### src/rtl/dca_matrix_mac_lsu_scheduler.sv
// dca_matrix_mac_lsu_scheduler: sequences one macro instruction across A/B load LSUs, MAC datapath and C store LSU
module dca_matrix_mac_lsu_scheduler #(
   parameter int BW_LSU_INST = 32,
   parameter int BW_OP_COUNT = 16,
   localparam int BW_INST = 2 + 3 * BW_LSU_INST
) (
   input  logic                     clk,
   input  logic                     rstnn,
   input  logic                     clear_request,
   output logic                     clear_finish,
   input  logic                     inst_fifo_rready,
   input  logic [BW_INST-1:0]       inst_fifo_rdata,
   output logic                     inst_fifo_rrequest,
   output logic                     operation_finish,
   output logic                     ma_inst_wvalid,
   output logic [BW_LSU_INST-1:0]   ma_inst_wdata,
   input  logic                     ma_inst_wready,
   input  logic                     ma_inst_execute_finish,
   input  logic                     ma_busy,
   output logic                     mb_inst_wvalid,
   output logic [BW_LSU_INST-1:0]   mb_inst_wdata,
   input  logic                     mb_inst_wready,
   input  logic                     mb_inst_execute_finish,
   input  logic                     mb_busy,
   output logic                     mc_inst_wvalid,
   output logic [BW_LSU_INST-1:0]   mc_inst_wdata,
   input  logic                     mc_inst_wready,
   input  logic                     mc_inst_execute_finish,
   input  logic                     mc_busy,
   output logic                     compute_start,
   input  logic                     compute_done,
   output logic [BW_OP_COUNT+3:0]   status
);
   typedef enum logic [2:0] {IDLE, ISSUE_AB, WAIT_LOAD, COMPUTE, ISSUE_C, WAIT_STORE, FINISH, CLEAR} state_t;
   state_t                 state;
   logic [BW_INST-1:0]     inst;
   logic [BW_OP_COUNT-1:0] op_count;
   logic [2:0]             wvalid, issued, done, hs, fin;
   logic [1:0]             opcode, rd_op;
   logic                   pop, no_pending;
   // bit 0 = A load, bit 1 = B load, bit 2 = C store
   assign hs = wvalid & {mc_inst_wready, mb_inst_wready, ma_inst_wready};
   assign fin = {mc_inst_execute_finish, mb_inst_execute_finish, ma_inst_execute_finish};
   assign no_pending = ~|(wvalid & ~hs);
   assign opcode = inst[BW_INST-1 -: 2];
   assign rd_op = inst_fifo_rdata[BW_INST-1 -: 2];
   assign pop = (state == IDLE) & inst_fifo_rready & ~clear_request;
   assign inst_fifo_rrequest = rstnn & pop;
   assign {mc_inst_wvalid, mb_inst_wvalid, ma_inst_wvalid} = wvalid;
   assign ma_inst_wdata = inst[BW_LSU_INST-1:0];
   assign mb_inst_wdata = inst[2*BW_LSU_INST-1 -: BW_LSU_INST];
   assign mc_inst_wdata = inst[3*BW_LSU_INST-1 -: BW_LSU_INST];
   assign status = {op_count, state != IDLE, state};
   // control FSM: handshakes and finish tracking run in every state, transitions and pulses per state
   always_ff @(posedge clk or negedge rstnn) begin
      if (!rstnn) begin
         state <= IDLE;
         inst <= '0;
         op_count <= '0;
         wvalid <= '0;
         issued <= '0;
         done <= '0;
         compute_start <= 1'b0;
         operation_finish <= 1'b0;
         clear_finish <= 1'b0;
      end else begin
         compute_start <= 1'b0;
         operation_finish <= 1'b0;
         clear_finish <= 1'b0;
         wvalid <= wvalid & ~hs;
         issued <= issued | hs;
         done <= done | (fin & (issued | hs));
         case (state)
            IDLE: begin
               if (clear_request) state <= CLEAR;
               else if (inst_fifo_rready) begin
                  inst <= inst_fifo_rdata;
                  state <= rd_op == 2'd3 ? FINISH : rd_op == 2'd2 ? ISSUE_C : ISSUE_AB;
                  wvalid <= rd_op == 2'd3 ? 3'b000 : rd_op == 2'd2 ? 3'b100 : 3'b011;
                  operation_finish <= rd_op == 2'd3;
               end
            end
            FINISH: begin
               op_count <= op_count + 1'b1;
               issued <= '0;
               done <= '0;
               state <= IDLE;
            end
            CLEAR: begin
               if (!ma_busy && !mb_busy && !mc_busy && !(|wvalid)) begin
                  clear_finish <= 1'b1;
                  issued <= '0;
                  done <= '0;
                  state <= IDLE;
               end
            end
            default: begin
               if (clear_request) begin
                  if (no_pending) state <= CLEAR;
               end else begin
                  case (state)
                     ISSUE_AB: if (&(issued[1:0] | hs[1:0])) state <= WAIT_LOAD;
                     WAIT_LOAD: begin
                        if (&done[1:0]) begin
                           state <= opcode == 2'd0 ? COMPUTE : FINISH;
                           compute_start <= opcode == 2'd0;
                           operation_finish <= opcode != 2'd0;
                        end
                     end
                     COMPUTE: begin
                        if (compute_done) begin
                           state <= ISSUE_C;
                           wvalid <= 3'b100;
                        end
                     end
                     ISSUE_C: if (hs[2]) state <= WAIT_STORE;
                     WAIT_STORE: begin
                        if (done[2]) begin
                           state <= FINISH;
                           operation_finish <= 1'b1;
                        end
                     end
                     default: ;
                  endcase
               end
            end
         endcase
      end
   end
endmodule
### config.mk
export PLATFORM = asap7
export DESIGN_NAME = dca_matrix_mac_lsu_scheduler
export DESIGN_NICKNAME = d
export VERILOG_FILES = /design/src/rtl/dca_matrix_mac_lsu_scheduler.sv
export SDC_FILE = /design/constraint.sdc
export NUM_CORES = 1
export LEC_CHECK = 0
export BUFFER_PORTS_ARGS = -buffer_cell BUFx2_ASAP7_75t_R
export CAP_MARGIN = 20
export CORE_ASPECT_RATIO = 2
export CORE_UTILIZATION = 50
export CORNER = BC
export CTS_CLUSTER_DIAMETER = 15
export CTS_CLUSTER_SIZE = 25
export DETAILED_ROUTE_END_ITERATION = 8
export HOLD_SLACK_MARGIN = 15.0
export PLACE_DENSITY = 0.82
export SYNTH_ARGS = -nofsm -noshare
export SYNTH_HDL_FRONTEND = slang
export SYNTH_SLANG_ARGS = --single-unit
### constraint.sdc
# times in ps, capacitances in fF
create_clock -name clk -period 360 [get_ports clk]
set_input_delay 18 -clock clk [delete_from_list [all_inputs] [get_ports clk]]
set_output_delay 18 -clock clk [all_outputs]
set_load 10 [all_outputs]
### asap7_excerpts/config.mk
# Excerpt of asap7/config.mk
# The design's config.mk overrides what is set with ?=.
export DONT_USE_CELLS          = *x1p*_ASAP7* *xp*_ASAP7*
export DONT_USE_CELLS          += SDF* ICG*
export IO_PLACER_H             ?= M4
export IO_PLACER_V             ?= M5
export PLACE_DENSITY ?= 0.60
export MIN_ROUTING_LAYER       ?= M2
export MIN_CLK_ROUTING_LAYER   ?= M4
export MAX_ROUTING_LAYER       ?= M7
### asap7_excerpts/tech.lef
# Excerpt of asap7/lef/asap7_tech_1x_201209.lef
LAYER M2
  TYPE ROUTING ;
  DIRECTION HORIZONTAL ;
  WIDTH 0.018 ;
  PITCH 0.045 0.036 ;
END M2
LAYER M3
  TYPE ROUTING ;
  DIRECTION VERTICAL ;
  PITCH 0.036 ;
  WIDTH 0.018 ;
END M3
LAYER M4
  TYPE ROUTING ;
  DIRECTION HORIZONTAL ;
  PITCH 0.048 ;
  WIDTH 0.024 ;
END M4
LAYER M5
  TYPE ROUTING ;
  DIRECTION VERTICAL ;
  PITCH 0.048 ;
  WIDTH 0.024 ;
END M5
LAYER M6
  TYPE ROUTING ;
  DIRECTION HORIZONTAL ;
  PITCH 0.064 ;
  WIDTH 0.032 ;
END M6
LAYER M7
  TYPE ROUTING ;
  DIRECTION VERTICAL ;
  PITCH 0.064 ;
  WIDTH 0.032 ;
  TYPE ROUTING ;
  DIRECTION VERTICAL ;
END M7
# Excerpt of asap7/lef/asap7sc7p5t_28_R_1x_220121a.lef
SITE asap7sc7p5t
  CLASS CORE ;
  SIZE 0.054 BY 0.270 ;
END asap7sc7p5t
### asap7_excerpts/setRC.tcl
# Excerpt of asap7/setRC.tcl
# Resistance in kohm and capacitance in fF, per um of wire. Final timing uses extracted values instead.
set_layer_rc -layer M2 -resistance 4.62311E-02 -capacitance 1.84542E-01
set_layer_rc -layer M3 -resistance 3.63251E-02 -capacitance 1.53955E-01
set_layer_rc -layer M4 -resistance 2.03083E-02 -capacitance 1.89434E-01
set_layer_rc -layer M5 -resistance 1.93005E-02 -capacitance 1.71593E-01
set_layer_rc -layer M6 -resistance 1.18619E-02 -capacitance 1.76146E-01
set_layer_rc -layer M7 -resistance 1.25311E-02 -capacitance 1.47030E-01
set_wire_rc -signal -resistance 3.23151E-02 -capacitance 1.73323E-01
set_wire_rc -clock -resistance 5.13971E-02 -capacitance 1.44549E-01
### asap7_excerpts/cells.lib
/* Parts of the Liberty data used for synthesis and timing (excerpt, values as in the source). It
   holds, for a selection of cell families, the type with the most instances after synthesis. It
   also covers part of the worst setup path after layout. Some of that path's arcs have their delay
   table, in full. Further tables are examples, with their first few index points only. Units and
   nominal conditions, the same in each file, are given once. Other cells, attributes and tables are
   omitted. */
/* asap7/lib/NLDM/asap7sc7p5t_INVBUF_RVT_FF_nldm_220122.lib.gz */
library (asap7sc7p5t_INVBUF_RVT_FF_nldm_211120) {
  delay_model : table_lookup;
  capacitive_load_unit (1,ff);
  leakage_power_unit : "1pW";
  time_unit : "1ps";
  voltage_unit : "1V";
  input_threshold_pct_fall : 50;
  input_threshold_pct_rise : 50;
  nom_temperature : 0;
  nom_voltage : 0.77;
  output_threshold_pct_fall : 50;
  output_threshold_pct_rise : 50;
  slew_lower_threshold_pct_fall : 10;
  slew_lower_threshold_pct_rise : 10;
  slew_upper_threshold_pct_fall : 90;
  slew_upper_threshold_pct_rise : 90;
  operating_conditions (PVT_0P77V_0C) {
    process : 1;
    temperature : 0;
    voltage : 0.77;
  }
  lu_table_template (delay_template_7x7_x1) {
    variable_1 : input_net_transition;
    variable_2 : total_output_net_capacitance;
  }
  cell (BUFx24_ASAP7_75t_R) {
    area : 0.4374;
    pin (Y) {
      direction : output;
      function : "A";
      timing () {
        related_pin : "A";
        timing_sense : positive_unate;
        timing_type : combinational;
        cell_rise (delay_template_7x7_x1) {
          index_1 ("5, 10, 20, 40, 80, 160, 320");
          index_2 ("23.04, 46.08, 92.16, 184.32, 368.64, 737.28, 1474.56");
          values ( \
            "19.8052, 24.1223, 31.8917, 46.6641, 75.8059, 133.944, 250.153", \
            "21.3724, 25.6943, 33.4537, 48.2315, 77.3716, 135.515, 251.734", \
            "24.3274, 28.6375, 36.3983, 51.1771, 80.3234, 138.469, 254.673", \
            "29.2686, 33.5996, 41.4029, 56.19, 85.3422, 143.464, 259.675", \
            "36.0142, 40.4219, 48.2804, 63.1409, 92.2775, 150.425, 266.573", \
            "44.6759, 49.2876, 57.2761, 72.1015, 101.2, 159.52, 275.603", \
            "55.2209, 60.1839, 68.4429, 83.4131, 112.452, 170.593, 287.557" \
          );
        }
      }
    }
    pin (A) {
      direction : input;
      capacitance : 2.60735;
    }
  }
  cell (BUFx2_ASAP7_75t_R) {
    area : 0.0729;
    leakage_power () {
      value : 86.9786;
    }
    pin (Y) {
      direction : output;
      function : "A";
    }
    pin (A) {
      direction : input;
      capacitance : 0.577042;
    }
  }
  cell (INVx1_ASAP7_75t_R) {
    area : 0.04374;
    leakage_power () {
      value : 32.6162;
    }
    pin (Y) {
      direction : output;
      function : "!A";
    }
    pin (A) {
      direction : input;
      capacitance : 0.683716;
    }
  }
}
/* asap7/lib/NLDM/asap7sc7p5t_SIMPLE_RVT_FF_nldm_211120.lib.gz */
library (asap7sc7p5t_SIMPLE_RVT_FF_nldm_250407) {
  lu_table_template (delay_template_7x7) {
    variable_1 : input_net_transition;
    variable_2 : total_output_net_capacitance;
  }
  cell (AND3x2_ASAP7_75t_R) {
    area : 0.10206;
    pin (Y) {
      direction : output;
      function : "(A * B * C)";
      timing () {
        related_pin : "C";
        timing_sense : positive_unate;
        timing_type : combinational;
        cell_rise (delay_template_7x7) {
          index_1 ("5, 10, 20, 40, 80, 160, 320");
          index_2 ("1.44, 2.88, 5.76, 11.52, 23.04, 46.08, 92.16");
          values ( \
            "20.8595, 23.7911, 28.6501, 37.0738, 52.7043, 83.2407, 144.086", \
            "21.5565, 24.4839, 29.3456, 37.7633, 53.3973, 83.9436, 144.774", \
            "22.8341, 25.763, 30.6164, 39.0352, 54.6688, 85.2211, 146.055", \
            "24.8464, 27.8319, 32.7705, 41.267, 56.9442, 87.4818, 148.321", \
            "27.9655, 31.0326, 36.036, 44.6269, 60.4475, 91.0697, 151.908", \
            "32.5601, 35.8158, 40.9738, 49.7267, 65.5362, 96.2103, 157.218", \
            "38.5549, 42.1204, 47.6565, 56.7682, 72.9357, 103.655, 164.643" \
          );
        }
      }
    }
    pin (A) {
      direction : input;
      capacitance : 0.654126;
    }
    pin (B) {
      direction : input;
      capacitance : 0.612335;
    }
    pin (C) {
      direction : input;
      capacitance : 0.645518;
    }
  }
}
/* asap7/lib/NLDM/asap7sc7p5t_SEQ_RVT_FF_nldm_220123.lib */
library (asap7sc7p5t_SEQ_RVT_FF_nldm_220123) {
  power_lut_template (passive_power_template_7x1) {
    variable_1 : input_transition_time;
  }
  cell (DFFASRHQNx1_ASAP7_75t_R) {
    area : 0.37908;
    leakage_power () {
      value : 190.671;
    }
    pin (QN) {
      direction : output;
      function : "IQN";
    }
    pin (CLK) {
      direction : input;
      capacitance : 0.503152;
      internal_power () {
        when : "(!D * !RESETN * !SETN * !QN)";
        rise_power (passive_power_template_7x1) {
          index_1 ("5, 10");
          values ( \
            "0.3345, 0.32966" \
          );
        }
      }
    }
    pin (D) {
      direction : input;
      capacitance : 0.623429;
    }
    pin (RESETN) {
      direction : input;
      capacitance : 0.802909;
    }
    pin (SETN) {
      direction : input;
      capacitance : 1.16446;
    }
    ff (IQN,IQNN) {
      clear : "!SETN";
      clocked_on : "CLK";
      next_state : "!D";
      preset : "!RESETN";
    }
  }
}
* Word-level counts from Yosys, hierarchy flattened
Cells that the tools add are included.
** Storage, ports and cells
- Output and inout port bits :: 123
- Logic and storage cells :: 98
- Latch bits :: 0
- Register bits :: 129
- Bits in read-only memories :: 0
- RAM bits :: 0
- Memories :: 0
** Cells by class
- $add $sub $neg :: 1
- Shifts and indexed selects :: 0
- Equal/unequal tests :: 17
- Mux-type cells :: 40
- Div/mod/pow operators :: 0
- Reductions and logical operators :: 20
- $lt $le $gt $ge :: 0
- Multiply operators :: 0
- Bitwise logic cells :: 11
** Operator list (count)
- $mux 3 :: 22
- $ne 6x6->1 const B :: 4
- $pmux 3 s2 :: 3
- $add 16x1->16 const B :: 1
- $pmux 3 s5 :: 1
- $eq 3x3->1 const B :: 4
- $mux 1 :: 11
- $and 3x3->3 :: 3
- $pmux 3 s3 :: 1
- $reduce_and 9->1 :: 1
- $reduce_bool 9->1 :: 1
- $reduce_or 3->1 :: 3
- $eq 3x2->1 const B :: 2
- $ne 6x4->1 const B :: 1
- $or 3x3->3 :: 2
- $ne 5x2->1 const B :: 1
- $eq 2x2->1 const B :: 2
- $logic_not 1->1 :: 4
- $pmux 1 s2 :: 2
- $reduce_and 2->1 :: 2
- $and 1x1->1 :: 3
- $eq 3x1->1 const B :: 1
- $logic_and 1x1->1 :: 3
- $logic_not 3->1 :: 1
- other kinds (10) :: 10

* Logic depth before layout (Yosys ltp)
- Word-level depth :: 7
- Depth in mapped cells :: 7
- Gate-level depth less buffers :: 6

* Least setup slack after synthesis
No wires, ideal clock.
- Path kind :: reg-to-reg
- From :: register state[0]
- To :: register op_count[15]
- Data required time :: 344.7 ps
- Arrival time :: 231.2 ps
- Stages on the path, launching flop included :: 7
- Path slack :: 113.5 ps
- Path buffers :: 0
- Period minus slack after synthesis :: 246.5 ps
- Cells stage by stage :: DFFASRHQNx1 -> INVx2 -> OR5x1 -> OR5x1 -> OR4x1 -> NOR2x1 -> XNOR2x1
** On the way
- Word-level cells in the longest chain between the ends :: 1
** Ends and longest elaborated chain
- start: declaration :: line 35 : state_t state;
- start signal: assignment :: line 78 : state <= rd_op == 2'd3 ? FINISH : rd_op == 2'd2 ? ISSUE_C : ISSUE_AB;
- start signal: assignment :: line 105 : state <= opcode == 2'd0 ? COMPUTE : FINISH;
- $eq 3x3->1 :: line 73 : case (state)
- end signal: assignment :: line 84 : op_count <= op_count + 1'b1;
- end: declaration :: line 37 : logic [BW_OP_COUNT-1:0] op_count;
No other way between the ends.
A chain may end at the register's enable or synchronous reset.

* Final worst setup path
- From :: register state[0]
- To :: register inst[34]
** On the way
- Word-level cells in the longest chain between the ends :: 2
** Ends and longest elaborated chain
- $logic_not 3->1 :: line 73
- $reduce_and 3->1 (no source line)
- end signal: assignment :: line 77 : inst <= inst_fifo_rdata;
- end: declaration :: line 36 : logic [BW_INST-1:0] inst;
No other way between the ends.

* Use of the excerpt's cells after synthesis
** Cells by type
- INVx1 :: count 130, total area 5.686 µm²
- DFFASRHQNx1 :: count 129, total area 48.901 µm²
- BUFx2 :: count 123, total area 8.967 µm²
- other types (22) :: count 303, total area 28.227 µm²
- total :: count 685, total area 91.781 µm²

* Worst setup path after layout, arc by arc
Loads are pin plus wire capacitance. Wire resistance can move a delay away from a plain table lookup.
** Launch
- Path kind :: reg-to-reg
- Launch clock arrival :: 61.1 ps
** Arcs
- DFFASRHQNx1 :: pins CLK to QN, edge in and out rise to rise, input wire delay 0.0 ps, input transition 11.2 ps, fanout 2, load 2.15 fF, cell delay 45.2 ps
- BUFx3 :: pins A to Y, edge in and out rise to rise, input wire delay 0.1 ps, input transition 23.1 ps, fanout 12, load 10.93 fF, cell delay 25.2 ps
- AND3x1 :: pins C to Y, edge in and out rise to rise, input wire delay 0.6 ps, input transition 26.4 ps, fanout 4, load 3.43 fF, cell delay 28.1 ps
- AND3x2 :: pins C to Y, edge in and out rise to rise, input wire delay 0.1 ps, input transition 25.4 ps, fanout 27, load 24.97 fF, cell delay 49.9 ps
- BUFx24 :: pins A to Y, edge in and out rise to rise, input wire delay 16.3 ps, input transition 99.8 ps, fanout 64, load 48.84 fF, cell delay 38.9 ps
- AND2x2 :: pins B to Y, edge in and out rise to rise, input wire delay 16.8 ps, input transition 59.1 ps, fanout 1, load 0.81 fF, cell delay 23.2 ps
- BUFx2 :: pins A to Y, edge in and out rise to rise, input wire delay 0.1 ps, input transition 7.9 ps, fanout 1, load 0.98 fF, cell delay 13.0 ps
- AO21x1 :: pins B to Y, edge in and out rise to rise, input wire delay 0.1 ps, input transition 6.2 ps, fanout 1, load 0.96 fF, cell delay 11.4 ps
- BUFx2 :: pins A to Y, edge in and out rise to rise, input wire delay 0.1 ps, input transition 10.1 ps, fanout 1, load 0.90 fF, cell delay 13.5 ps
** End of the path
- Arrival time :: 343.6 ps
- Data required time :: 406.4 ps
- Path slack :: 62.9 ps

==> results.cfg <==
[sta]
timing_hold_violations_final = 0
fin_worst_setup_slack_ps = 62.9
finalHoldWorstSlack_ps = 14.7
aggregate_negative_setup_slack_ps = 0
clock-skew-final_ps = 5.67
setup_repair_after_global_routing_missed_its_margin = false
post-route-period-util = 0.825
slew-limit-headroom = 0.351
max_slew.worst_pin.slew_ps = 208
fmaxAchievable_mhz = 3370
final-setup-viol-count = 0
final_max_slew_viol_count = 0
fin_crit_ps = 297

[drt]
wl_um = 2770
firstDrtPassIters = 4
detailroute.via_count = 8460
drcViolationCount = 0
m4WireLength_um = 272
detail_route.wirelength.m2_um = 756
avgViaCountPerCell = 5.75
antenna_left = 0
initialDrtViolationCount = 109
m3_length_um = 1540
routed_wire_length_per_instance_um = 1.88

[finish]
final_cells = 1471
postLayoutCellArea_um2 = 143
layout_common_cells = BUFx2_ASAP7_75t_R (606), INVx1_ASAP7_75t_R (130), DFFASRHQNx1_ASAP7_75t_R (129), TIEHIx1_ASAP7_75t_R (129), AO21x1_ASAP7_75t_R (106)
mostFrequentLayoutCell = BUFx2_ASAP7_75t_R
num-fill-cells = 647
drive_gt1_frac = 0.582
utilization = 0.794
antennaDiodeCount = 0
layout.nets = 1433
synthToLayoutAreaGrowth_pct = 55.5

[clock_network]
clock_sink_count = 129
clk-insertion-delay-late_ps = 63
post-cts-setup-buffers = 0
clock_tree_from_tritoncts = built
worst_setup_hold_path_clk_slew_ps = 11
ctsLongestPathBuffers = 2
cts_max_level = 4
cts_root_buffer = BUFx4_ASAP7_75t_R
cts_buffers = 17

[global_route]
global_route.overflow_total = 0
globalRouteTotalUtil = 0.118
grt_pass1_vias = 7429
grt_first_pass_wirelength_um = 3680
grt_start_max_net_pins = 65

[floorplan]
die_span_x_um = 11.6
die-area_um2 = 245
start_util = 0.511
num_io_pins = 235
num_rows = 70
floorplan.core_area_um2 = 180
die_boundary_height_um = 21.2

[placed_design]
place.gp.congestion = 0.567
buffer_ports.inserted = 234
dp_slack_ps = 104
placed_area_um2 = 111
dp.cells = 1073
detailedPlacementHpwl_um = 1470

[yosys]
synthesis.area_per_instance_um2 = 0.134
synthesis.yosys.warnings = 1
synth.cell_area_um2 = 91.8
synth.ff_latch_count = 129
netlist_instances = 685
synth.yosys.seq_area_share = 0.533
netlist-cell-type-count = 25

[setup_path]
r2r_cells = 8
worst-path-max-fanout = 64
timing.reg2reg.setup_slack_ps = 63
startpoint_type = flop
path_delay_family = simple AND/OR/NAND/NOR gates
worst-setup-path-type = reg -> reg
highest_cell_delay_on_the_worst_timing_path_ps = 50
timing.critical_path.arrival_ps = 344
rr_endpoint = inst[34]$_DFFE_PN0P_
timing.critical_path.slowest_stage_cell = AND3x2_ASAP7_75t_R
critPathCaptureType = flop
sequence_of_cells_on_the_critical_path = BUFx3 > AND3x1 > AND3x2 > BUFx24 > AND2x2 > BUFx2 > AO21x1 > BUFx2
r2r_start = state[0]$_DFFE_PN0P_
worst_ep_required_time_ps = 406
path_common_cell = BUFx2_ASAP7_75t_R
worst-path-buf-inv = 4

[job]
drv.max_cap_violation_count = 0

[status]
run_status = finished, final reports clean

[worst_hold_path]
min_path_type = in -> reg
count_of_cells_along_the_worst_hold_path = 6
hold_end = wvalid[2]$_DFF_PN0_
worst_hold_startpoint = mc_inst_wready

[power]
report.power.total_mw = 3.41
static-leakage-power_nw = 73.8
worst_ir_drop_vdd_mv = 8.61
pwr_density_cell_mw_per_mm2 = 23900
-- where the power goes --
group | total, mW | leakage (nW) | internal (mW) | switching, mW
clock network | 0.572 | 4.55 | 0.362 | 0.211
registers | 0.932 | 14.3 | 0.828 | 0.104
logic | 1.91 | 54.9 | 0.638 | 1.27
total | 3.41 | 73.8 | 1.83 | 1.59
-- synthesized netlist by cell type --
master / number / share of area
AND4x1_ASAP7_75t_R: 3 / 0.0033
OA21x2_ASAP7_75t_R: 10 / 0.011
NAND2x1_ASAP7_75t_R: 5 / 0.0048
XNOR2x1_ASAP7_75t_R: 1 / 0.0019
OA211x2_ASAP7_75t_R: 4 / 0.0051
XNOR2x2_ASAP7_75t_R: 9 / 0.016
AOI21x1_ASAP7_75t_R: 3 / 0.0038
INVx2_ASAP7_75t_R: 1 / 0.00064
AND3x1_ASAP7_75t_R: 10 / 0.0095
TIEHIx1_ASAP7_75t_R: 1 / 0.00048
OAI22x1_ASAP7_75t_R: 1 / 0.0016
AND2x2_ASAP7_75t_R: 102 / 0.097
DFFASRHQNx1_ASAP7_75t_R: 129 / 0.53
OR5x1_ASAP7_75t_R: 3 / 0.0038
NOR2x1_ASAP7_75t_R: 15 / 0.014
OA222x2_ASAP7_75t_R: 1 / 0.0019
AO21x1_ASAP7_75t_R: 106 / 0.10
AND5x1_ASAP7_75t_R: 1 / 0.0013
AO32x1_ASAP7_75t_R: 3 / 0.0038
INVx1_ASAP7_75t_R: 130 / 0.062
BUFx2_ASAP7_75t_R: 123 / 0.098
OR4x1_ASAP7_75t_R: 5 / 0.0056
OR2x2_ASAP7_75t_R: 5 / 0.0048
OAI21x1_ASAP7_75t_R: 8 / 0.010
OR3x1_ASAP7_75t_R: 6 / 0.0057
-- worst max path at each step --
stage                               from                        to  slack [ps]  cells after the start
finish              state[0]$_DFFE_PN0P_      inst[34]$_DFFE_PN0P_          63                      8
global route        state[0]$_DFFE_PN0P_      inst[34]$_DFFE_PN0P_          59                      8
CTS                 state[0]$_DFFE_PN0P_        inst_fifo_rrequest          67                      5
detailed placement  state[1]$_DFFE_PN0P_  op_count[15]$_DFFE_PN0P_         104                      7
global placement    state[1]$_DFFE_PN0P_  op_count[15]$_DFFE_PN0P_         106                      7
floorplan           state[0]$_DFFE_PN0P_  op_count[15]$_DFFE_PN0P_         114                      6
-- timing repair --
item / 4_1_cts / 5_1_grt
hold buffers: 221 / 148
hold endpoints to repair: 172 / 55
endpoints found under the setup margin: 0 / 0
gates resized for setup: 0 / 0
-- registers in the layout, indices dropped and copies added (netlist names), 3 cells and up --
register,count
wvalid,3
issued,3
op_count,16
done,3
state,3
inst,98
-- tightest hold or removal path, stage by stage --
cell                 delay (ps)
BUFx2_ASAP7_75t_R            10
BUFx2_ASAP7_75t_R            14
BUFx2_ASAP7_75t_R            14
OAI21x1_ASAP7_75t_R           6
AO21x1_ASAP7_75t_R           14
BUFx2_ASAP7_75t_R            12
-- final cells by class --
| class | instances | area (um^2) | share of cell area |
|---|---|---|---|
| multi-input combinational | 301 | 28.2 | 0.197 |
| timing repair buffer | 612 | 45.2 | 0.317 |
| inverter | 131 | 5.74 | 0.0403 |
| sequential | 129 | 48.9 | 0.343 |
| tie | 129 | 5.64 | 0.0395 |
| clock buffer | 26 | 4.71 | 0.0330 |
| tap | 140 | 4.08 | 0.0286 |
| clock inverter | 3 | 0.248 | 0.00174 |
-- per-layer routing --
metal	vias up	GRT usage
M7	-	0
M6	0	0
M5	2	0.0704
M4	186	0.0317
M3	706	0.262
M2	4422	0.213
M1	3144	-
-- kinds of logic after synthesis --
logic type,count (synthesis),synth area share
compound gates,136,0.139
xor+xnor,10,0.0176
buf+inv,254,0.160
flops,129,0.533
other cells,1,0.000477
simple gates,155,0.150
Power figures use the tool's default switching activity.
